<file path="config.mk">
export PLATFORM = asap7
export DESIGN_NAME = seven_segment_reader
export DESIGN_NICKNAME = d
export VERILOG_FILES = /design/src/rtl/seg7_pkg.sv /design/src/rtl/seg7_decode.sv /design/src/rtl/seven_segment_reader.sv
export SDC_FILE = /design/constraint.sdc
export NUM_CORES = 1
export LEC_CHECK = 0
export BUFFER_PORTS_ARGS = -buffer_cell BUFx2_ASAP7_75t_R
export CAP_MARGIN = 20
export CORE_MARGIN = 1
export CORE_UTILIZATION = 25
export CORNER = TC
export CTS_CLUSTER_SIZE = 30
export DETAILED_ROUTE_END_ITERATION = 6
export PLACE_DENSITY = 0.54
export SLEW_MARGIN = 20
export SYNTH_ARGS = -nofsm -noshare
export SYNTH_HDL_FRONTEND = slang
export SYNTH_SLANG_ARGS = --single-unit
</file>
<file path="constraint.sdc">
# times in ps, capacitances in fF
create_clock -name clk -period 510 [get_ports clk]
set_clock_uncertainty 20 [all_clocks]
set_input_delay 25.5 -clock clk [delete_from_list [all_inputs] [get_ports clk]]
set_output_delay 25.5 -clock clk [all_outputs]
set_load 5 [all_outputs]
</file>
<file path="src/rtl/seg7_pkg.sv">
// Shared seven-segment definitions for the display encoder and the reader.
// Segment bit i drives segment i+1: bit0 is the top bar, bit6 the middle bar.
package seg7_pkg;

    localparam int DIGIT_W = 4;
    localparam logic [DIGIT_W-1:0] DIGIT_MAX = 4'd9;

    localparam logic [6:0] SEG_BLANK   = 7'h00;
    localparam logic [6:0] SEG_DIGIT_0 = 7'h3F;
    localparam logic [6:0] SEG_DIGIT_1 = 7'h06;
    localparam logic [6:0] SEG_DIGIT_2 = 7'h5B;
    localparam logic [6:0] SEG_DIGIT_3 = 7'h4F;
    localparam logic [6:0] SEG_DIGIT_4 = 7'h66;
    localparam logic [6:0] SEG_DIGIT_5 = 7'h6D;
    localparam logic [6:0] SEG_DIGIT_6 = 7'h7C;
    localparam logic [6:0] SEG_DIGIT_7 = 7'h07;
    localparam logic [6:0] SEG_DIGIT_8 = 7'h7F;
    localparam logic [6:0] SEG_DIGIT_9 = 7'h67;

    function automatic logic [DIGIT_W-1:0] next_digit(
        input logic [DIGIT_W-1:0] d
    );
        return (d >= DIGIT_MAX) ? '0 : d + 4'd1;
    endfunction

endpackage

</file>
<file path="src/rtl/seg7_decode.sv">
// Inverse of the seven-segment encoder table; anything else,
// blank included, decodes as invalid.
module seg7_decode
    import seg7_pkg::*;
(
    input  logic [6:0]         i_pattern,
    output logic [DIGIT_W-1:0] o_digit,
    output logic               o_valid
);

    always_comb begin
        o_digit = '0;
        o_valid = 1'b1;
        unique case (i_pattern)
            SEG_DIGIT_0: o_digit = 4'd0;
            SEG_DIGIT_1: o_digit = 4'd1;
            SEG_DIGIT_2: o_digit = 4'd2;
            SEG_DIGIT_3: o_digit = 4'd3;
            SEG_DIGIT_4: o_digit = 4'd4;
            SEG_DIGIT_5: o_digit = 4'd5;
            SEG_DIGIT_6: o_digit = 4'd6;
            SEG_DIGIT_7: o_digit = 4'd7;
            SEG_DIGIT_8: o_digit = 4'd8;
            SEG_DIGIT_9: o_digit = 4'd9;
            default:     o_valid = 1'b0;
        endcase
    end

endmodule

</file>
<file path="src/rtl/seven_segment_reader.sv">
// Recovers the digit shown on an external seven-segment bus, checks the
// +1 mod 10 sequence and measures the clk period between digit changes.
module seven_segment_reader
    import seg7_pkg::*;
#(
    parameter int STABLE_CYCLES = 4,
    parameter int PERIOD_W      = 24
) (
    input  logic                clk,
    input  logic                reset,
    input  logic [6:0]          seg_in,
    input  logic                clear_flags,
    output logic [6:0]          io_oeb,
    output logic [DIGIT_W-1:0]  digit,
    output logic                digit_strobe,
    output logic                digit_locked,
    output logic [PERIOD_W-1:0] period,
    output logic                period_valid,
    output logic                bad_pattern,
    output logic                seq_error
);

    localparam logic [0:0] UNLOCKED = 1'b0;
    localparam logic [0:0] LOCKED   = 1'b1;

    localparam logic [7:0] CNT_MAX = 8'(STABLE_CYCLES - 1);
    localparam logic [PERIOD_W-1:0] PCNT_MAX = '1;
    localparam logic [PERIOD_W-1:0] PCNT_ONE = PERIOD_W'(1);

    logic [6:0]          r_sync1;
    logic [6:0]          r_sync2;
    logic [6:0]          r_cand;
    logic [6:0]          r_acc;
    logic [7:0]          r_cnt;
    logic                r_fresh;
    logic [0:0]          r_state;
    logic [PERIOD_W-1:0] r_pcnt;
    logic [PERIOD_W-1:0] r_period;
    logic [DIGIT_W-1:0]  r_digit;
    logic                r_strobe;
    logic                r_pvalid;
    logic                r_bad;
    logic                r_seq;

    logic [DIGIT_W-1:0]  w_dec_digit;
    logic                w_dec_valid;
    logic                w_accept;
    logic                w_set_bad;
    logic                w_set_seq;

    seg7_decode u_decode (
        .i_pattern (r_cand),
        .o_digit   (w_dec_digit),
        .o_valid   (w_dec_valid)
    );

    // r_fresh forces one accept of whatever settles first after reset,
    // even if it equals the reset value of the accepted pattern.
    assign w_accept  = (r_cnt == CNT_MAX) &&
                       ((r_cand != r_acc) || r_fresh);
    assign w_set_bad = w_accept && !w_dec_valid;
    assign w_set_seq = w_accept && w_dec_valid &&
                       (r_state == LOCKED) &&
                       (w_dec_digit != next_digit(r_digit));

    always_ff @(posedge clk) begin
        if (reset) begin
            r_sync1 <= '0;
            r_sync2 <= '0;
            r_cand  <= '0;
            r_acc   <= '0;
            r_cnt   <= '0;
            r_fresh <= 1'b1;
        end else begin
            r_sync1 <= seg_in;
            r_sync2 <= r_sync1;
            if (r_sync2 != r_cand) begin
                r_cand <= r_sync2;
                r_cnt  <= '0;
            end else if (r_cnt != CNT_MAX) begin
                r_cnt <= r_cnt + 8'd1;
            end
            if (w_accept) begin
                r_acc   <= r_cand;
                r_fresh <= 1'b0;
            end
        end
    end

    always_ff @(posedge clk) begin
        if (reset) begin
            r_state  <= UNLOCKED;
            r_pcnt   <= '0;
            r_period <= '0;
            r_digit  <= '0;
            r_strobe <= 1'b0;
            r_pvalid <= 1'b0;
        end else begin
            r_strobe <= 1'b0;
            r_pvalid <= 1'b0;
            if (r_pcnt != PCNT_MAX) begin
                r_pcnt <= r_pcnt + PCNT_ONE;
            end
            if (w_accept && w_dec_valid) begin
                r_digit  <= w_dec_digit;
                r_strobe <= 1'b1;
                r_pcnt   <= PCNT_ONE;
                r_state  <= LOCKED;
                if (r_state == LOCKED) begin
                    r_period <= r_pcnt;
                    r_pvalid <= 1'b1;
                end
            end else if (w_accept) begin
                r_state <= UNLOCKED;
            end
        end
    end

    // A set event in the same cycle as clear_flags wins.
    always_ff @(posedge clk) begin
        if (reset) begin
            r_bad <= 1'b0;
            r_seq <= 1'b0;
        end else begin
            r_bad <= w_set_bad | (r_bad & ~clear_flags);
            r_seq <= w_set_seq | (r_seq & ~clear_flags);
        end
    end

    assign io_oeb       = 7'h7F;
    assign digit        = r_digit;
    assign digit_strobe = r_strobe;
    assign digit_locked = (r_state == LOCKED);
    assign period       = r_period;
    assign period_valid = r_pvalid;
    assign bad_pattern  = r_bad;
    assign seq_error    = r_seq;

endmodule

</file>
== Word-level counts from Yosys, hierarchy flattened ==
Cells that the tools add are included.

* Bits in registers: 94
* Bits in latches: 0
* RAM bits: 0
* Memory bits (read-only): 0
* Input port bits: 10
* Memories kept: 0

* $add $sub $neg: 3
* Multiply operators: 0
* Div/mod/pow operators: 0
* $lt $le $gt $ge: 1
* Equality and inequality tests: 16
* Shift-type cells: 0
* Multiplexer cells: 9
* Bitwise logic cells: 6
* Reductions and logical operators: 14

{| class="wikitable"
|+ Operators by type and width
! cell !! count
|-
| $eq A7 B7 Y1 const B || 7
|-
| $pmux W4 S9 || 1
|-
| $add A24 B1 Y24 const B || 1
|-
| $ne A24 B24 Y1 const B || 1
|-
| $eq A7 B3 Y1 const B || 2
|-
| $ne A7 B7 Y1 || 2
|-
| $reduce_or A10 Y1 || 1
|-
| $add A8 B1 Y8 const B || 1
|-
| $eq A8 B2 Y1 const B || 1
|-
| $ne A8 B2 Y1 const B || 1
|-
| $eq A7 B6 Y1 const B || 1
|-
| $mux W1 || 7
|-
| $reduce_or A2 Y1 || 3
|-
| $logic_and A1 B1 Y1 || 5
|-
| $add A4 B1 Y4 const B || 1
|-
| $ge A4 B4 Y1 const B || 1
|-
| $mux W4 || 1
|-
| $ne A4 B4 Y1 || 1
|-
| $reduce_bool A2 Y1 || 2
|-
| $and A1 B1 Y1 || 2
|-
| $not A1 Y1 || 2
|-
| $or A1 B1 Y1 || 2
|-
| $reduce_and A2 Y1 || 1
|-
| $logic_not A1 Y1 || 1
|-
| $logic_or A1 B1 Y1 || 1
|}

== Depth between registers and ports, before layout ==
Gate-level depths: netlist of the first run.

* Depth after elaboration: 7
* Mapped depth: 11
* Depth with buffers taken out: 7

== By module ==
Synthesis of the first run repeated with hierarchy kept, for this count alone.

* Cells, all modules: 483
* Area total of the unflattened synthesis: 62.607 sq um

{| class="wikitable"
|+ By module, submodules not included
! module !! instances !! cells an instance !! area an instance (sq um) !! sequential area each (sq um)
|-
| seven_segment_reader || 1 || 447 || 59.428 || 27.410
|-
| seg7_decode || 1 || 36 || 3.178 || 0.000
|}

== Least setup slack after synthesis of the first run ==
Ideal clock, no wire load.

* Kind: register to register
* Start: register r_pcnt[10]
* End: register r_pcnt[18]
* Arrival time: 325.7 ps
* Required time: 469.8 ps
* Slack: 144.2 ps
* Cell stages (with the launch flop): 8
* Buffers on the path: 0
* Period minus slack after synthesis: 365.8 ps
* Cell sequence: DFFHQNx1 > OR5x1 > OR4x2 > OR3x2 > OR2x6 > OR3x1 > NAND2x1 > AND3x2

* Word-level cells in the longest chain between the ends: 1

{| class="wikitable"
|+ RTL lines
! what !! RTL line !! source
|-
| start, declared || seven_segment_reader.sv:37 || <nowiki>logic [PERIOD_W-1:0] r_pcnt;</nowiki>
|-
| start signal, assigned || seven_segment_reader.sv:102 || <nowiki>r_pcnt <= r_pcnt + PCNT_ONE;</nowiki>
|-
| $add A24 B1 Y24 / $ne A24 B24 Y1 (equally long branches) || seven_segment_reader.sv:102, seven_segment_reader.sv:101 ||
|}

Several ways; a longest one is shown, not always the timed one.
A chain may end at the register's enable or synchronous reset.

== Final worst setup path of the first run ==
* Start: register r_cnt[0]
* End: register r_period[21] (netlist: period[21])

* Word-level cells in the longest chain between the ends: 4

{| class="wikitable"
|+ RTL lines
! what !! RTL line !! source
|-
| start, declared || seven_segment_reader.sv:34 || <nowiki>logic [7:0] r_cnt;</nowiki>
|-
| start signal, assigned || seven_segment_reader.sv:81 || <nowiki>r_cnt <= r_cnt + 8'd1;</nowiki>
|-
| $eq A8 B2 Y1 || seven_segment_reader.sv:59 || <nowiki>assign w_accept = (r_cnt == CNT_MAX) &&</nowiki>
|-
| $logic_and A1 B1 Y1 || seven_segment_reader.sv:59 ||
|-
| $logic_and A1 B1 Y1 || seven_segment_reader.sv:104 || <nowiki>if (w_accept && w_dec_valid) begin</nowiki>
|-
| $reduce_and A2 Y1 (no line) || - ||
|-
| end signal, assigned || seven_segment_reader.sv:110 || <nowiki>r_period <= r_pcnt;</nowiki>
|-
| end, declared || seven_segment_reader.sv:38 || <nowiki>logic [PERIOD_W-1:0] r_period;</nowiki>
|}

Every way passes these cells.

==> results of run 1 <==
==> critical path: stages (launching register included) <==
cell and delay, ps:
DFFHQNx1 76, NOR2x1 33, NAND3x1 57, AO21x1 34, AO31x2 47, NOR2x2 51
BUFx6f 47, NAND2x1 16, OA211x2 29
==> Yosys cell counts, drive strengths merged, types with 5 or more instances <==
master	n
DFFHQN	94
NAND2	50
INV	44
OA211	40
BUF	32
AND2	26
NOR2	24
AND3	23
OR3	17
XNOR2	16
OR2	12
OAI21	11
XOR2	11
AND4	8
OR4	7
AO21	6
OA21	6
AND5	5
==> stage by stage <==
stage	hold slack (ps)	instance area (um2)	instances	setup slack, ps	util, %
final	1.94	70.9	637	73.4	28.8
after global routing	0.364	70.9	637	56.3	28.8
after global placement	28.6	66.4	587	92.1	27.0
after CTS	1.29	70.5	631	77.7	28.6
after detailed placement	28.4	66.4	587	81.2	27.0
after floorplan	11.5	62.6	458	144	-
==> path summary, 6_finish.rpt <==
check,slack (ps),cells past startpoint,end,start
max,73,8,period[21]$_SDFFE_PP0P_,r_cnt[0]$_SDFFE_PP0P_
min reg2reg,25,1,r_sync2[3]$_SDFF_PP0_,r_sync1[3]$_SDFF_PP0_
max reg2reg,73,8,period[21]$_SDFFE_PP0P_,r_cnt[0]$_SDFFE_PP0P_
min,2,5,digit_strobe$_SDFF_PP0_,reset
==> repair_timing <==
item | 4_1_cts | 5_1_grt
gates resized for setup | 0 | 0
hold endpoints to repair | 24 | 6
hold buffers | 28 | 6
==> logic make-up after synthesis <==
logic type | count (synthesis) | synth area share [%]
other cells | 1 | 0.0702
compound gates | 76 | 14.3
flops | 94 | 44.0
xor+xnor | 27 | 7.11
simple gates | 178 | 26.6
buf+inv | 76 | 7.90
==> metal layers <==
layer  global-route usage (%)  vias to the layer above
M1                          -                     1613
M2                       10.1                     2120
M3                       7.60                      133
M4                       1.63                       36
M5                       1.86                        0
M6                          0                        0
M7                          0                        -
==> state kept, by name, summed over array words and instances, names as in the netlist <==
| name | count |
|---|---|
| r_fresh | 1 |
| digit | 4 |
| r_acc | 7 |
| digit_locked | 1 |
| digit_strobe | 1 |
| period | 24 |
| bad_pattern | 1 |
| r_cnt | 8 |
| r_pcnt | 24 |
| r_cand | 7 |
| period_valid | 1 |
| r_sync1 | 7 |
| seq_error | 1 |
| r_sync2 | 7 |
==> layout by cell type (no fill, tap or decap), types with 3 or more instances in the layout <==
master | netlist | routed
DFFHQNx1 | 94 | 94
BUFx2 | 20 | 77
NAND2x1 | 50 | 50
INVx1 | 44 | 44
OA211x2 | 40 | 40
AND2x2 | 26 | 26
NOR2x1 | 23 | 23
AND3x1 | 22 | 22
OR3x1 | 16 | 16
OAI21x1 | 11 | 11
XNOR2x2 | 10 | 10
XOR2x2 | 10 | 10
OR2x2 | 9 | 9
BUFx4 | 0 | 9
AND4x1 | 8 | 8
TIEHIx1 | 1 | 7
AO21x1 | 6 | 6
XNOR2x1 | 6 | 6
OA21x2 | 6 | 6
AND5x1 | 5 | 5
OR4x1 | 5 | 5
AOI21x1 | 4 | 4
NOR3x1 | 3 | 3
==> power breakdown <==
| group | switching (mW) | internal (mW) |
|---|---|---|
| Clock | 0.0744 | 0.0724 |
| Sequential | 0.00361 | 0.219 |
| Combinational | 0.00968 | 0.0106 |
==> area by class of cell <==
cell class,count,area (um2)
well taps,116,3.38
fillers,1142,175
clock buffers,13,1.84
clock inverters,3,0.248
multi-input cells,281,30.0
inverters,44,1.92
flip-flops and latches,94,27.4
repair buffers,79,5.86
tie cells,7,0.306
==> qor.yml, run 1 <==
status: "finished, final reports clean"
period_share_pct: 85.6
slew_headroom_pct: 63.9
postCtsSetupBuffers: 0
synth_top_area_share_pct: 44.0
ys_ff_latch: 94
netlist_area_um2: 62.3
end_kind: "flip-flop"
start_util_pct: 25.3
hold_violations: 0
dr_wl_m4_um: 68
path_clk_slew_ps: 28
core_um2: 246
p_leak_nw: 67.8
synth_area_leaders: "DFFHQNx1 44%, OA211x2 7.5%, NAND2x1 7.0%, AND2x2 3.6%, NOR2x1 3.2%"
drive_above_1_share_pct: 39.3
rows: 58
async_flop_share_pct: 0
cts_inserted_buffers: 9
routedLengthm2_um: 487
irDropWorstVdd_v: 0.00165
ys_seq_area_share_pct: 44.0
grt_usage_pct: 4.29
dr_total_vias: 3902
overflow: 0
tritoncts: "built"
numPortBuffers: 42
via_per_inst: 6.13
dr.first_iter.drc_count: 92
final.setup.tns_ps: 0
layout_min_cycle_time_ps: 437
drv_cap: 0
cts_max_path_buffers: 2
root_buffer: "BUFx4"
dieArea_um2: 317
wire_per_inst_um: 1.70
slew_violations: 0
fin_nets: 526
die_w_um: 17.8
synth_warnings: 1
cp.arrival_ps: 470
die_y_um: 17.8
dr.max_layer_used: "M5"
cp.required_ps: 544
design_power_total_mw: 0.390
power_density_nw_per_um2: 5500
wl_m3_um: 484
ys_types: 41
tightest_slew_ps: 116
setup_viol: 0
drt-pass1-iter-count: 3
hpwl_um: 790
hold_class: "input port to flip-flop"
path_max_fanout: 26
routed_wirelength_um: 1080
area_delta_synth_final_pct: 13.8
yosys.area.top_type: "DFFHQNx1"
drcViolationCount: 0
ios: 50
drtAntennaViolNets: 0
rsz0062_at_grt: "no"
clk_latency_ps: 67
n_antenna_cell: 0
crit_type: "flip-flop to flip-flop"
gp_congestion: 0.511
start_kind: "flip-flop"
first_global_vias: 3681
synth-main-ff-cell: "DFFHQNx1"
grt_pass1_wl_um: 1770
avgSynthCellArea_um2: 0.138
syn_inst: 452
clock-sinks: 94
grt_max_degree: 35
h-tree-depth: 3
fmax_ghz: 2.29
Power figures use the tool's default switching activity.
==> inputs of run 2 (changes only) <==
--- a/config.mk
+++ b/config.mk
@@ -12,8 +12,10 @@
 export CORNER = TC
 export CTS_CLUSTER_SIZE = 30
 export DETAILED_ROUTE_END_ITERATION = 6
-export PLACE_DENSITY = 0.54
+export PLACE_DENSITY = 0.55
 export SLEW_MARGIN = 20
 export SYNTH_ARGS = -nofsm -noshare
 export SYNTH_HDL_FRONTEND = slang
+export SYNTH_HIERARCHICAL = 1
+export SYNTH_MINIMUM_KEEP_SIZE = 0
 export SYNTH_SLANG_ARGS = --single-unit
==> constraint.sdc (replaced) <==
# times in ps, capacitances in fF
create_clock -name clk -period 380 [get_ports clk]
set_clock_uncertainty 20 [all_clocks]
set_input_delay 19 -clock clk [delete_from_list [all_inputs] [get_ports clk]]
set_output_delay 19 -clock clk [all_outputs]
set_load 5 [all_outputs]
==> run 2 against run 1 <==
Net effect: final cell count grew 9.9%; non-clock buffer count grew 34; final area up 5.4%; sequential share of layout area fell by 2.0 points; critical path depth is 3 higher; critical endpoint is now period[5]$_SDFFE_PP0P_; largest cell class unchanged; largest power group unchanged.
==> qor.yml, run 2 <==
drive_above_1_share_pct: 41.4
clk_latency_ps: 67
cp.required_ps: 423
cts_inserted_buffers: 9
synth_area_leaders: "DFFHQNx1 44%, OA211x2 7.5%, INVx1 5.6%, XNOR2x2 5.4%, OR3x1 5.0%"
cp-endpoint: "period[5]$_SDFFE_PP0P_"
path_cells: "INVx2 -> AND3x1 -> AND5x1 -> AO21x1 -> AO21x2 -> OR4x1 -> INVx1 -> AO211x2 -> BUFx6f -> OR3x1 -> OA211x2"
drt-pass1-iter-count: 2
first_global_vias: 4102
routed_wirelength_um: 1160
crit_type: "flip-flop to flip-flop"
synth_warnings: 33
rows: 58
rsz0062_at_grt: "yes"
slew_violations: 0
tightest_slew_ps: 131
area_delta_synth_final_pct: 19.5
cts_max_path_buffers: 2
rrSetupSlack_ps: 2
path_max_fanout: 14
layout_min_cycle_time_ps: 378
die_w_um: 17.8
hold_class: "input port to flip-flop"
setup_viol: 0
clock-sinks: 94
synth-main-ff-cell: "DFFHQNx1"
crit_path_max_incr_delay_ps: 60
path_clk_slew_ps: 29
wire_per_inst_um: 1.66
async_flop_share_pct: 0
grt_pass1_wl_um: 1870
ios: 50
numPortBuffers: 42
synth_top_area_share_pct: 43.8
ys_ff_latch: 94
start_kind: "flip-flop"
synthMostInstantiatedCell: "DFFHQNx1"
core_um2: 247
n_fill_cell: 1148
yosys.area.top_type: "DFFHQNx1"
ys_seq_area_share_pct: 43.8
synth_top_cells_by_count: "94 x DFFHQNx1, 80 x INVx1, 40 x OA211x2, 36 x OR3x1, 29 x BUFx2"
power_density_nw_per_um2: 6680
cp.arrival_ps: 421
ys_types: 35
finalNonFillerCells: 700
grt_usage_pct: 4.48
reg2regPathDepth: 11
grt_max_degree: 38
syn_inst: 483
irDropWorstVdd_v: 0.00180
die_y_um: 17.8
reg2reg_from: "r_cand[6]$_SDFFE_PP0P_"
hold_violations: 0
r2r_end: "period[5]$_SDFFE_PP0P_"
dp_cells: 642
multi_input_area_um2: 29.3
drv_cap: 0
fin_nets: 589
regArea_um2: 27.4
start_util_pct: 25.4
dr.first_iter.drc_count: 56
period_share_pct: 99.5
hpwl_um: 863
n_antenna_cell: 0
tritoncts: "built"
path_depth: 11
end_kind: "flip-flop"
layout_common_cells: "94 x DFFHQNx1, 78 x BUFx2, 73 x INVx1"
root_buffer: "BUFx4"
design_power_total_mw: 0.500
crit_start: "r_cand[6]$_SDFFE_PP0P_"
overflow: 0
path_buf_inv: 3
dieArea_um2: 318
avgSynthCellArea_um2: 0.130
via_per_inst: 6.13
drtAntennaViolNets: 0
fmax_ghz: 2.65
crit_family: "simple AND/OR/NAND/NOR gates"
h-tree-depth: 3
gp_congestion: 0.518
layout_commonest_cell: "DFFHQNx1"
p_leak_nw: 74.4
netlist_area_um2: 62.6
crit_path_top_delay_cell: "DFFHQNx1"
status: "finished, final reports clean"
slew_headroom_pct: 58.9
dr_total_vias: 4294
drcViolationCount: 0
run 2: area by class of cell:
type	instances	area share [%]
Multi-Input combinational cell	274	39.1
Sequential cell	94	36.6
Timing Repair Buffer	113	12.3
Inverter	80	4.81
Tap cell	116	4.52
Clock buffer	12	1.75
Clock inverter	4	0.468
Tie cell	7	0.409
run 2: worst min path at each step:
stage,from,end,slack [ps],depth (start not counted)
final,clear_flags,bad_pattern$_SDFF_PP0_,5,6
after global routing,clear_flags,bad_pattern$_SDFF_PP0_,3,6
after CTS,clear_flags,bad_pattern$_SDFF_PP0_,1,6
after detailed placement,seg_in[1],r_sync1[1]$_SDFF_PP0_,22,2
after global placement,seg_in[1],r_sync1[1]$_SDFF_PP0_,22,2
after floorplan,seg_in[0],r_sync1[0]$_SDFF_PP0_,5,1
run 2: logic make-up (layout without fill, tap and decap cells):
family          after synthesis  in the layout  share of synthesized area [%]
simple gates                162            162                           23.7
buf+inv                     114            209                           9.85
flops                        94             94                           43.8
compound gates               89             89                           16.7
xor+xnor                     23             23                           5.89
other cells                   1              7                         0.0699
run 2: what timing repair did:
action | CTS | global route
cloned | 0 | 1
endpoints found under the setup margin | 46 | 45
hold buffers | 35 | 0
hold endpoints to repair | 29 | 0
setup buffers | 0 | 6
pin swaps | 1 | 11
gates resized for setup | 7 | 2
run 2: worst register-to-register path, delay by kind of cell (launching register included):
| family | cells | stage delay, ps |
|---|---|---|
| compound gates | 4 | 110 |
| buf+inv | 3 | 61 |
| flops | 1 | 60 |
| simple gates | 4 | 124 |
run 2: layer usage:
layer	part of all wire, %	vias up	GRT usage (%)	wire (um)
M4	5.9	45	1.41	69
M3	48	150	8.74	555
M2	43	2309	9.98	498
M7	0	-	0	0
M1	-	1790	-	-
M5	3.4	0	1.87	39
M6	0	0	0	0
run 2: power by group:
group	internal [mW]	total, mW	switching, mW	leakage (nW)
Sequential	0.294	0.298	0.00320	20.7
Clock	0.0667	0.169	0.102	2.00
Combinational	0.0169	0.0330	0.0161	51.8
Total	0.378	0.500	0.122	74.4
run 2: through the flow:
step | setup slack [ps] | instance area, um2 | hold slack [ps] | setup TNS, ps | util, %
floorplan | -9.68 | 63.4 | 5.05 | -184 | -
global placement | -0.663 | 69.6 | 21.7 | -3.44 | 28.2
detailed placement | -7.52 | 69.6 | 21.9 | -131 | 28.2
CTS | 0.847 | 74.1 | 1.46 | 0 | 30.0
global route | -8.31 | 74.8 | 2.74 | -154 | 30.3
finish | 2.04 | 74.8 | 5.06 | 0 | 30.3
==> inputs of run 3 (changes only) <==
--- a/config.mk
+++ b/config.mk
@@ -13,6 +13,7 @@
 export CTS_CLUSTER_SIZE = 30
 export DETAILED_ROUTE_END_ITERATION = 6
 export PLACE_DENSITY = 0.55
+export REMOVE_ABC_BUFFERS = 1
 export SLEW_MARGIN = 20
 export SYNTH_ARGS = -nofsm -noshare
 export SYNTH_HDL_FRONTEND = slang
==> run 3 against run 2 <==
Net effect: utilization grew 0.14 points; sequential power about the same; worst setup slack better by 0.53 ps; combinational power down 4%; die area unchanged; largest cell class unchanged; largest power group unchanged.
==> qor.yml, run 3 (synthesis results as in run 2) <==
status: "finished, final reports clean"
path_max_fanout: 15
drv_cap: 0
dr.max_layer_used: "M5"
routedLengthm2_um: 499
die_w_um: 17.8
min_delay_path_depth: 6
n_fill_cell: 1115
drive_above_1_share_pct: 40.2
crit_type: "flip-flop to flip-flop"
hold_violations: 0
cts_max_path_buffers: 2
drt-pass1-iter-count: 4
dr_total_vias: 4208
wire_per_inst_um: 1.66
fin_nets: 580
start_util_pct: 25.4
drtAntennaViolNets: 0
final_core_util_pct: 30.4
cts_inserted_buffers: 9
path_cells: "INVx2 -> BUFx3 -> AND3x1 -> AO21x1 -> AND5x1 -> OR4x1 -> INVx1 -> AO211x2 -> BUFx6f -> OR3x1 -> OA211x2"
dr_wl_m4_um: 69
rows: 58
root_buffer: "BUFx4"
crit_path_max_incr_delay_ps: 62
power_density_nw_per_um2: 7610
finalInstanceArea_um2: 75.1
first_global_vias: 3986
grt_max_degree: 40
drcViolationCount: 0
h-tree-depth: 3
wl_m3_um: 531
layout_commonest_cell: "DFFHQNx1"
slew_headroom_pct: 57.5
reg2reg_from: "r_cand[6]$_SDFFE_PP0P_"
timing.hold.ws_ps: 3.66
rrSetupSlack_ps: 3
min_to: "bad_pattern$_SDFF_PP0_"
hpwl_um: 834
grt_usage_pct: 4.53
finalNonFillerCells: 691
grt_pass1_wl_um: 1880
path_clk_slew_ps: 30
die_y_um: 17.8
p_leak_nw: 74.8
setup_viol: 0
irDropWorstVdd_v: 0.00203
clk_latency_ps: 68
dr.first_iter.drc_count: 140
area_delta_synth_final_pct: 20.0
rsz0062_at_grt: "yes"
via_per_inst: 6.09
n_antenna_cell: 0
cp.required_ps: 423
crit_path_top_delay_cell: "DFFHQNx1"
place_area_um2: 69.4
period_share_pct: 99.3
tightest_slew_ps: 136
clock-sinks: 94
layout_min_cycle_time_ps: 377
dp_cells: 642
reg2regPathDepth: 11
gp_congestion: 0.546
r2r_end: "period[15]$_SDFFE_PP0P_"
end_kind: "flip-flop"
layout_common_cells: "94 x DFFHQNx1, 75 x BUFx2, 74 x INVx1"
routed_wirelength_um: 1150
numPortBuffers: 42
overflow: 0
ios: 50
cp.arrival_ps: 421
start_kind: "flip-flop"
dieArea_um2: 318
tritoncts: "built"
fmax_ghz: 2.65
hold_class: "input port to flip-flop"
slew_violations: 0
holdCritStartpoint: "clear_flags"
core_um2: 247
==> run 3: cell count changes in the layout (fill, tap and decap cells not counted), moves of 2 or more <==
| cell | delta |
|---|---|
| INVx3 | -2 |
| BUFx24 | +3 |
| BUFx3 | -6 |
| BUFx2 | -3 |
| INVx5 | -2 |
==> run 3: layer usage <==
metal	vias to the layer above	global-route usage [%]
M5	0	1.98
M4	54	1.55
M6	0	0
M7	-	0
M1	1772	-
M3	156	8.55
M2	2226	10.2
==> run 3: report_power, final <==
| part | internal, mW | switching (mW) |
|---|---|---|
| Sequential | 0.294 | 0.00317 |
| Clock | 0.134 | 0.108 |
| Combinational | 0.0160 | 0.0158 |
| Total | 0.445 | 0.127 |
==> run 3: worst max path at each step <==
stage                     slack [ps]                    from                      end
final                              3  r_cand[6]$_SDFFE_PP0P_  period[15]$_SDFFE_PP0P_
after global routing             -10  r_cand[6]$_SDFFE_PP0P_  period[18]$_SDFFE_PP0P_
after CTS                        0.3  r_cand[6]$_SDFFE_PP0P_   period[8]$_SDFFE_PP0P_
after detailed placement          -2  r_cand[6]$_SDFFE_PP0P_  r_pcnt[19]$_SDFFE_PP0P_
after global placement           0.4  r_cand[6]$_SDFFE_PP0P_  r_pcnt[19]$_SDFFE_PP0P_
after floorplan                  -88  r_cand[6]$_SDFFE_PP0P_   period[0]$_SDFFE_PP0P_
==> run 3: critical path: cells and delay by family (launching register included) <==
family / cells / cell delay, ps
buf+inv: 4 / 79
compound gates: 3 / 84
flops: 1 / 62
simple gates: 4 / 123
==> run 3: timing repair <==
action | in CTS | in global routing
endpoints found under the setup margin | 34 | 31
pin swaps | 0 | 11
gates resized for setup | 9 | 5
hold buffers | 33 | 0
cloned | 0 | 0
hold endpoints to repair | 25 | 0
setup buffers | 0 | 0
==> run 3: cell type report <==
cell class	instances	area [um2]	share of cell area (%)
Clock buffer	14	2.46	3.28
Tie cell	7	0.306	0.407
Multi-Input combinational cell	274	29.2	38.9
Tap cell	116	3.38	4.50
Timing Repair Buffer	104	8.35	11.1
Sequential cell	94	27.4	36.5
Clock inverter	2	0.437	0.582
Inverter	80	3.59	4.77
==> run 3: per-stage QoR <==
step | setup TNS, ps | power [mW] | setup WS [ps]
6_report | 0 | 0.572 | 2.56
5_1_grt | -172 | 0.586 | -9.70
4_1_cts | 0 | 0.574 | 0.338
3_5_place_dp | -26.0 | 0.336 | -2.22
3_3_place_gp | 0 | 0.336 | 0.413
2_1_floorplan | -3506 | 0.328 | -87.6
